**src/rtl/hazard_stall_ctrl.sv**
```systemverilog
// ---------------------------------------------------------------------------
// hazard_stall_ctrl
//
// Pipeline control for the 5-stage RV32IM core. Combines three stall/flush
// sources into the PC, IF/ID, ID/EX and EX/MEM register controls:
//   - load-use hazards (one bubble cycle, forwarding covers the rest)
//   - taken branch / jump redirects resolved in EX (squash IF/ID and ID)
//   - the iterative divider: front end frozen for DIV_CYCLES cycles, then
//     one release cycle in which the divide result is captured into EX/MEM.
//
// Handshake: there is no valid/ready pair here. Every control output is a
// combinational function of the current state and inputs and is consumed by
// the pipeline registers at the same rising edge. o_div_start is a single
// cycle pulse; the divider's result is assumed valid exactly DIV_CYCLES
// cycles after that pulse.
//
// Ports:
//   i_clk, i_reset          clock, synchronous active-high reset
//   i_id_rs1/rs2            source register indices of the ID instruction
//   i_id_uses_rs1/rs2       ID instruction actually reads rs1 / rs2
//   i_ex_rd                 destination index of the EX instruction
//   i_ex_mem_read           EX instruction is a load
//   i_ex_is_div             EX instruction is DIV/DIVU/REM/REMU
//   i_ex_redirect           taken branch / JAL / JALR in EX
//   o_pc_enable             PC load enable
//   o_ifid_enable/flush     IF/ID enable and flush
//   o_idex_enable/bubble    ID/EX enable and NOP insert
//   o_exmem_bubble          EX/MEM NOP insert (divide not finished)
//   o_div_start             start pulse to the divider
//   o_stall_count           frozen-front-end cycle counter (wraps)
//   o_dbg_state             FSM state (0 = IDLE, 1 = DIV_BUSY)
//   o_dbg_dcnt              divide down-counter
// ---------------------------------------------------------------------------
module hazard_stall_ctrl #(
   parameter int DIV_CYCLES = 33,
   parameter int CNT_W      = 8
) (
   input  logic             i_clk,
   input  logic             i_reset,
   input  logic [4:0]       i_id_rs1,
   input  logic [4:0]       i_id_rs2,
   input  logic             i_id_uses_rs1,
   input  logic             i_id_uses_rs2,
   input  logic [4:0]       i_ex_rd,
   input  logic             i_ex_mem_read,
   input  logic             i_ex_is_div,
   input  logic             i_ex_redirect,
   output logic             o_pc_enable,
   output logic             o_ifid_enable,
   output logic             o_ifid_flush,
   output logic             o_idex_enable,
   output logic             o_idex_bubble,
   output logic             o_exmem_bubble,
   output logic             o_div_start,
   output logic [31:0]      o_stall_count,
   output logic             o_dbg_state,
   output logic [CNT_W-1:0] o_dbg_dcnt
);

   typedef enum logic {
      ST_IDLE     = 1'b0,
      ST_DIV_BUSY = 1'b1
   } state_t;

   // The trigger cycle is the first frozen cycle, so the counter starts one
   // short of the full latency and the release happens when it reaches 0.
   localparam logic [CNT_W-1:0] DCNT_LOAD = CNT_W'(DIV_CYCLES - 1);
   localparam logic [CNT_W-1:0] DCNT_ONE  = CNT_W'(1);

   state_t           r_state;
   state_t           w_state_nxt;
   logic [CNT_W-1:0] r_dcnt;
   logic [CNT_W-1:0] w_dcnt_nxt;
   logic [31:0]      r_stall_count;
   logic             w_luh;

   assign w_luh = i_ex_mem_read && (i_ex_rd != 5'd0) &&
                  ((i_id_uses_rs1 && (i_id_rs1 == i_ex_rd)) ||
                   (i_id_uses_rs2 && (i_id_rs2 == i_ex_rd)));

   always_ff @(posedge i_clk) begin
      if (i_reset) begin
         r_state       <= ST_IDLE;
         r_dcnt        <= '0;
         r_stall_count <= 32'd0;
      end else begin
         r_state <= w_state_nxt;
         r_dcnt  <= w_dcnt_nxt;
         if (!o_pc_enable) begin
            r_stall_count <= r_stall_count + 32'd1;
         end
      end
   end

   always_comb begin
      w_state_nxt    = r_state;
      w_dcnt_nxt     = r_dcnt;
      o_pc_enable    = 1'b1;
      o_ifid_enable  = 1'b1;
      o_ifid_flush   = 1'b0;
      o_idex_enable  = 1'b1;
      o_idex_bubble  = 1'b0;
      o_exmem_bubble = 1'b0;
      o_div_start    = 1'b0;

      if (i_reset) begin
         w_state_nxt    = ST_IDLE;
         w_dcnt_nxt     = '0;
         o_pc_enable    = 1'b0;
         o_ifid_enable  = 1'b0;
         o_idex_enable  = 1'b0;
         o_idex_bubble  = 1'b1;
         o_exmem_bubble = 1'b1;
      end else if ((r_state == ST_IDLE) && i_ex_is_div) begin
         w_state_nxt    = ST_DIV_BUSY;
         w_dcnt_nxt     = DCNT_LOAD;
         o_div_start    = 1'b1;
         o_exmem_bubble = 1'b1;
         o_pc_enable    = 1'b0;
         o_ifid_enable  = 1'b0;
         o_idex_enable  = 1'b0;
      end else if ((r_state == ST_DIV_BUSY) && (r_dcnt != '0)) begin
         w_dcnt_nxt     = r_dcnt - DCNT_ONE;
         o_exmem_bubble = 1'b1;
         o_pc_enable    = 1'b0;
         o_ifid_enable  = 1'b0;
         o_idex_enable  = 1'b0;
      end else begin
         // Release cycle (busy, counter at 0) behaves like an idle cycle,
         // except that i_ex_is_div cannot retrigger on the same instruction.
         if (r_state == ST_DIV_BUSY) begin
            w_state_nxt = ST_IDLE;
            w_dcnt_nxt  = '0;
         end
         if (i_ex_redirect) begin
            // ID instruction is squashed, so a load-use match is irrelevant.
            o_ifid_flush  = 1'b1;
            o_idex_bubble = 1'b1;
         end else if (w_luh) begin
            o_pc_enable   = 1'b0;
            o_ifid_enable = 1'b0;
            o_idex_bubble = 1'b1;
         end
      end
   end

   assign o_stall_count = r_stall_count;
   assign o_dbg_state   = r_state;
   assign o_dbg_dcnt    = r_dcnt;

endmodule

```
**config.mk**
```make
export PLATFORM = asap7
export DESIGN_NAME = hazard_stall_ctrl
export DESIGN_NICKNAME = d
export VERILOG_FILES = /design/src/rtl/hazard_stall_ctrl.sv
export SDC_FILE = /design/constraint.sdc
export NUM_CORES = 1
export LEC_CHECK = 0
export BUFFER_PORTS_ARGS = -buffer_cell BUFx2_ASAP7_75t_R
export CORE_MARGIN = 2.5
export CORE_UTILIZATION = 40
export CORNER = BC
export CTS_BUF_LIST = BUFx2_ASAP7_75t_R
export CTS_CLUSTER_SIZE = 25
export DETAILED_ROUTE_END_ITERATION = 16
export RECOVER_POWER = 25
export SLEW_MARGIN = 20
export SYNTH_ARGS = -nofsm -noshare
export SYNTH_HDL_FRONTEND = slang
export SYNTH_SLANG_ARGS = --single-unit
```
**constraint.sdc**
```tcl
# times in ps, capacitances in fF
create_clock -name i_clk -period 610 [get_ports i_clk]
set_input_delay 61 -clock i_clk [delete_from_list [all_inputs] [get_ports i_clk]]
set_output_delay 61 -clock i_clk [all_outputs]
set_load 1 [all_outputs]
```
==> summary.md, run 1 <==
| Metric | Value |
|---|---|
| H-tree depth | 2 |
| Total Wirelength | 767 um |
| PD cells | 5118 nW/um^2 |
| Critical Path Start Type | flip-flop |
| Hold-fix buffers, CTS | 0 |
| DP Wirelength | 605.4 um |
| Min-delay src | o_dbg_dcnt[7] |
| M2 usage | 8.447% |
| Grt M4 use | 3.925% |
| Final Cycle Share | 59.05% |
| Die height | 14.33 um |
| CTS tree | done |
| Netlist cell types | 35 |
| Root Driver | BUFx2 |
| Crit path buf inv count | 2 |
| RR Startpoint | o_dbg_dcnt[2] |
| WHS Endpoint | o_dbg_dcnt[7] |
| Wirelength per Cell | 1.937 um |
| Vias in the first global route | 2,401 |
| RSZ-0062 raised after global routing | false |
| Multi-input logic area | 18.49 um^2 |
| Critical path peak fanout | 33 |
| Seq/Total Area, Yosys | 34.34% |
| Path depth of the worst reg2reg path | 7 |
| Setup TNS | 0 ps |
| Global-route layer with the greatest usage | M2 |
| DRC | 0 |
| Synthesis-stage register bit count | 41 |
| Port bufs | 69 |
| RR Endpoint | o_stall_count[26] |
| CP max stage delay | 56 ps |
| 1st-pass router iterations | 2 |
| Fmax | 2776 MHz |
| Commonest non-fill, non-tap cells in the layout | 74 x BUFx2, 46 x INVx1, 41 x DFFHQNx1, 19 x AND3x1, 17 x NOR2x1 |
| Post-CTS sizing | 0 |
| Syn Nets | 289 |
| GR Util M3 | 7.893% |
| Avg Vias per Cell | 6.270 |
| CP required | 549 ps |
| Starting density of the core | 42.07% |
| Final worst path period need | 360.2 ps |
| Leakage | 25.05 nW |
| Overflow after GRT | 0 |
| Critical path cell sequence | AND5x1 -> NAND3x2 -> AO21x1 -> AO21x2 -> INVx8 -> BUFx2 |
| Relative max-transition margin | 58.49% |
| Area delta synth->final | 15.45% |
| N_diodes | 0 |
| Rows | 33 |
| Largest net degree at the start of global routing | 34 |
| Status | complete, no violations |
| Clock sinks | 41 |
| Cells after Synth | 267 |
| Worst hold path class | flip-flop to flip-flop |
| Antenna-violating nets left | 0 |
| Layout cell share with drive strength beyond 1 | 42.73% |
| Insertion delay to the later sink of the worst-skew pair | 41 ps |
| Worst Tran Pin Value | 132.8 ps |
| Crit path kind | flip-flop to output port |
| Average size of a mapped cell | 0.1304 um^2 |
| Nets@finish | 351 |
| Commonest non-fill, non-tap cell in the layout | BUFx2 |
| Postcts setup bufs | 0 |
| Peak VDD IR | 1.227 mV |
| Storage cell area | 11.96 um^2 |
| Die ar. | 205.3 um^2 |
| YS warnings | 1 |
| Maxcap violations | 0 |
| Max Clock Skew | 4.179 ps |
| Cts bufs inserted | 5 |
| Reg2Reg Setup Slack | 317 ps |
| Worst EP arrival | 299 ps |
| WHS | 39.98 ps |
| CTS max path bufs | 2 |
| Final setup viols | 0 |
| Crit-path slowest cell | AO21x2 |
| Number of fill cells in the layout | 472 |
| Delay-heaviest family, CP | compound AO/OA/AOI/OAI gates |
| Worst-path clk slew | 28 ps |
| Die X | 14.33 um |
| Hold Path Depth | 1 |
| Nature of the critical path endpoint | output port |
| Synthesized area | 34.82 um^2 |
| GPL Wtd Cong | 0.5453 |
| Final Hold Viols | 0 |
| Core Region | 82.76 um^2 |
| Max-slew violation count | 0 |
| Via count | 2,483 |
| Ports | 70 |
| Drt initial violations | 43 |
| First-pass GRT wire length | 1199 um |
| Overall routing resource usage | 4.416% |
==> cell families after synthesis <==
| logic type | synth area share [%] |
|---|---|
| and+or+nand+nor | 25.08 |
| AOI/OAI and AO/OA | 22.53 |
| xor gates and xnor gates | 5.988 |
| buffers and inverters | 12.06 |
| DFF | 34.34 |
==> synthesized netlist by cell type (all sizes together) <==
cell,instances,share of area (%)
BUF,14,5.7
AND2,7,1.8
AO21,15,3.9
OR3,15,3.8
AND4,2,0.59
INV,48,6.4
NOR2,17,4.3
OR2,3,0.75
AO32,1,0.34
NAND2,3,0.75
XNOR2,13,6.0
AOI221,3,1.8
OAI21,6,2.0
AOI211,6,3.0
OA21,11,3.2
AO31,5,3.4
NAND3,1,0.84
OR4,15,4.5
OR5,2,0.67
OA31,1,0.63
AND3,22,5.7
DFFHQN,41,34
AND5,3,1.5
OA211,13,4.4
==> worst reg2reg max path, stage by stage, from the launching register on <==
cell and delay, ps:
DFFHQNx1 52, AND5x1 43, NAND3x2 13, AO21x1 25, AO21x2 56, INVx8 36, OA31x2 45, OA21x2 16
==> metal layers <==
layer,routed length [um],vias to the layer above
M4,122,32
M2,286,1280
M5,33,0
M7,0,-
M1,-,1042
M3,325,129
M6,0,0
==> area by class of cell <==
cell class,instances,share of cell area (%)
multi-input cells,164,45.99
clock inverters,3,0.5441
well taps,66,4.788
clock buffers,5,0.9068
inverters,48,5.513
repair buffers,69,12.51
flip-flops and latches,41,29.74
==> where the power goes <==
part | switching (mW) | internal, mW
clock | 0.0356 | 0.0138
sequential | 0.00398 | 0.106
combinational | 0.0237 | 0.0229
==> sequential cells by signal, summed over array words and instances (netlist names) <==
name           count
o_stall_count     32
o_dbg_dcnt         8
o_dbg_state        1
==> how the worst max path moves through the flow <==
stage                  start       endpoint  slack, ps  cells after the start
4_1_cts        o_dbg_dcnt[2]  o_ifid_enable        262                      6
2_1_floorplan  o_dbg_dcnt[2]    o_pc_enable        342                     10
3_5_place_dp      i_ex_rd[4]  o_ifid_enable        297                      7
5_1_grt        o_dbg_dcnt[2]    o_pc_enable        236                      6
6_report       o_dbg_dcnt[2]    o_pc_enable        250                      6
3_3_place_gp      i_ex_rd[4]    o_pc_enable        298                      7
==> stage by stage <==
stage / utilization [%] / setup slack (ps) / power [mW] / cells / instance area, um^2
global placement: 48.08 / 297.5 / 0.1616 / 388 / 39.79
floorplan: - / 342.4 / 0.1578 / 267 / 34.82
detailed placement: 48.08 / 296.7 / 0.1617 / 388 / 39.79
finish: 48.57 / 249.8 / 0.2057 / 396 / 40.20
global route: 48.57 / 236.1 / 0.2129 / 396 / 40.20
CTS: 48.78 / 261.9 / 0.2086 / 396 / 40.37
Note: power is estimated with default switching activity, not from simulation.
==> inputs of run 2 (changes only) <==
PLACE_DENSITY = 0.66   (was not set)
clock period = 298 ps   (was 610 ps; I/O delays follow)
==> summary.md, run 2 (synthesis gave the netlist of run 1 again) <==
| Metric | Value |
|---|---|
| Status | complete, no violations |
| First-pass GRT wire length | 1228 um |
| DP Wirelength | 621.9 um |
| Reg2Reg Setup Slack | 52 ps |
| Final Hold Viols | 0 |
| Overflow after GRT | 0 |
| Worst-path clk slew | 29 ps |
| Storage cell area | 11.96 um^2 |
| Peak VDD IR | 2.503 mV |
| Die X | 14.33 um |
| RR Startpoint | o_dbg_dcnt[2] |
| Die height | 14.33 um |
| Commonest non-fill, non-tap cells in the layout | 75 x BUFx2, 46 x INVx1, 41 x DFFHQNx1, 19 x AND3x1, 17 x NOR2x1 |
| GR Util M3 | 7.836% |
| Final worst path period need | 286.3 ps |
| Max reg flops | 32 |
| CTS tree | done |
| Setup TNS | 0 ps |
| Overall routing resource usage | 4.572% |
| DRC | 0 |
| Avg Vias per Cell | 6.387 |
| Critical path peak fanout | 33 |
| Critical Path Start Type | flip-flop |
| Hold Path Depth | 3 |
| Final setup viols | 0 |
| Clock sinks | 41 |
| Crit path kind | flip-flop to output port |
| Tot Pwr | 424.9 uW |
| Post-CTS sizing | 0 |
| Nets@finish | 353 |
| Port bufs | 69 |
| Grt M4 use | 4.322% |
| Nature of the critical path endpoint | output port |
| GPL Wtd Cong | 0.5409 |
| Max-slew violation count | 0 |
| Fmax | 3493 MHz |
| Global-route layer with the greatest usage | M2 |
| Via count | 2,542 |
| Relative max-transition margin | 72.17% |
| M2 usage | 8.814% |
| Largest net degree at the start of global routing | 34 |
| Dpl ws | 55.54 ps |
| N_diodes | 0 |
| Postcts setup bufs | 0 |
| Leakage | 25.36 nW |
| Worst EP arrival | 257 ps |
| Max Clock Skew | 3.811 ps |
| Cell Area, Placed | 40.02 um^2 |
| CTS max path bufs | 2 |
| Number of fill cells in the layout | 441 |
| Drt initial violations | 27 |
| Worst Tran Pin Value | 89.04 ps |
| Area delta synth->final | 16.54% |
| Min-delay src | i_ex_is_div |
| RR Endpoint | o_stall_count[26] |
| WHS Endpoint | o_dbg_dcnt[7] |
| Core Region | 82.76 um^2 |
| PD cells | 10,470 nW/um^2 |
| 1st-pass router iterations | 2 |
| Die ar. | 205.3 um^2 |
| Vias in the first global route | 2,430 |
| Hold-fix buffers, CTS | 0 |
| Setup ws final | 11.69 ps |
| Rows | 33 |
| Total Wirelength | 786 um |
| Ports | 70 |
| WHS | 10.10 ps |
| CP required | 268 ps |
| Insertion delay to the later sink of the worst-skew pair | 41 ps |
| Worst hold path class | input pin to flip-flop |
| Final Cycle Share | 96.08% |
| Root Driver | BUFx2 |
| RSZ-0062 raised after global routing | false |
| Path depth of the worst reg2reg path | 7 |
| Multi-input logic area | 18.66 um^2 |
| Maxcap violations | 0 |
| Post-route cell area | 40.58 um^2 |
| Antenna-violating nets left | 0 |
| Cts bufs inserted | 5 |
| Commonest non-fill, non-tap cell in the layout | BUFx2 |
| H-tree depth | 2 |
| Wirelength per Cell | 1.975 um |
| Starting density of the core | 42.07% |
| Layout cell share with drive strength beyond 1 | 43.37% |
run 2: cell type report:
class | instances | share of cell area (%)
Timing Repair Buffer | 71 | 12.94
Inverter | 48 | 5.462
Multi-Input combinational cell | 164 | 45.99
Sequential cell | 41 | 29.46
Clock inverter | 3 | 0.5031
Clock buffer | 5 | 0.8983
Tap cell | 66 | 4.743
run 2: worst max-delay path by stage:
stage	end	startpoint	cells after the start	slack, ps
2_1_floorplan	o_pc_enable	o_dbg_dcnt[2]	10	62
3_3_place_gp	o_stall_count[26]	o_stall_count[3]	6	57
3_5_place_dp	o_stall_count[26]	o_stall_count[3]	6	56
4_1_cts	o_ifid_enable	o_dbg_dcnt[2]	6	14
5_1_grt	o_ifid_enable	o_dbg_dcnt[2]	6	0.8
6_report	o_ifid_enable	o_dbg_dcnt[2]	6	12
run 2: report_power, final:
| part | internal (mW) | switching, mW |
|---|---|---|
| logic | 0.0494 | 0.0494 |
| clock network | 0.0275 | 0.0736 |
| registers | 0.216 | 0.00853 |
run 2: metrics by stage:
stage                     instances  util [%]
after floorplan                 267         -
after global placement          390     48.36
after detailed placement        390     48.36
after CTS                       398     49.05
after global routing            398     49.03
final                           398     49.03
run 2: critical path: stages (launching register included):
cell	delay, ps
DFFHQNx1	53
AND5x2	37
NAND3x2	11
AO21x1	24
AO21x2	39
INVx8	21
BUFx2	21
run 2: metal layers:
layer / wire [um] / share of wire [%]
M2: 289 / 37
M3: 328 / 42
M4: 135 / 17
M5: 33 / 4.2
M6: 0 / 0
M7: 0 / 0
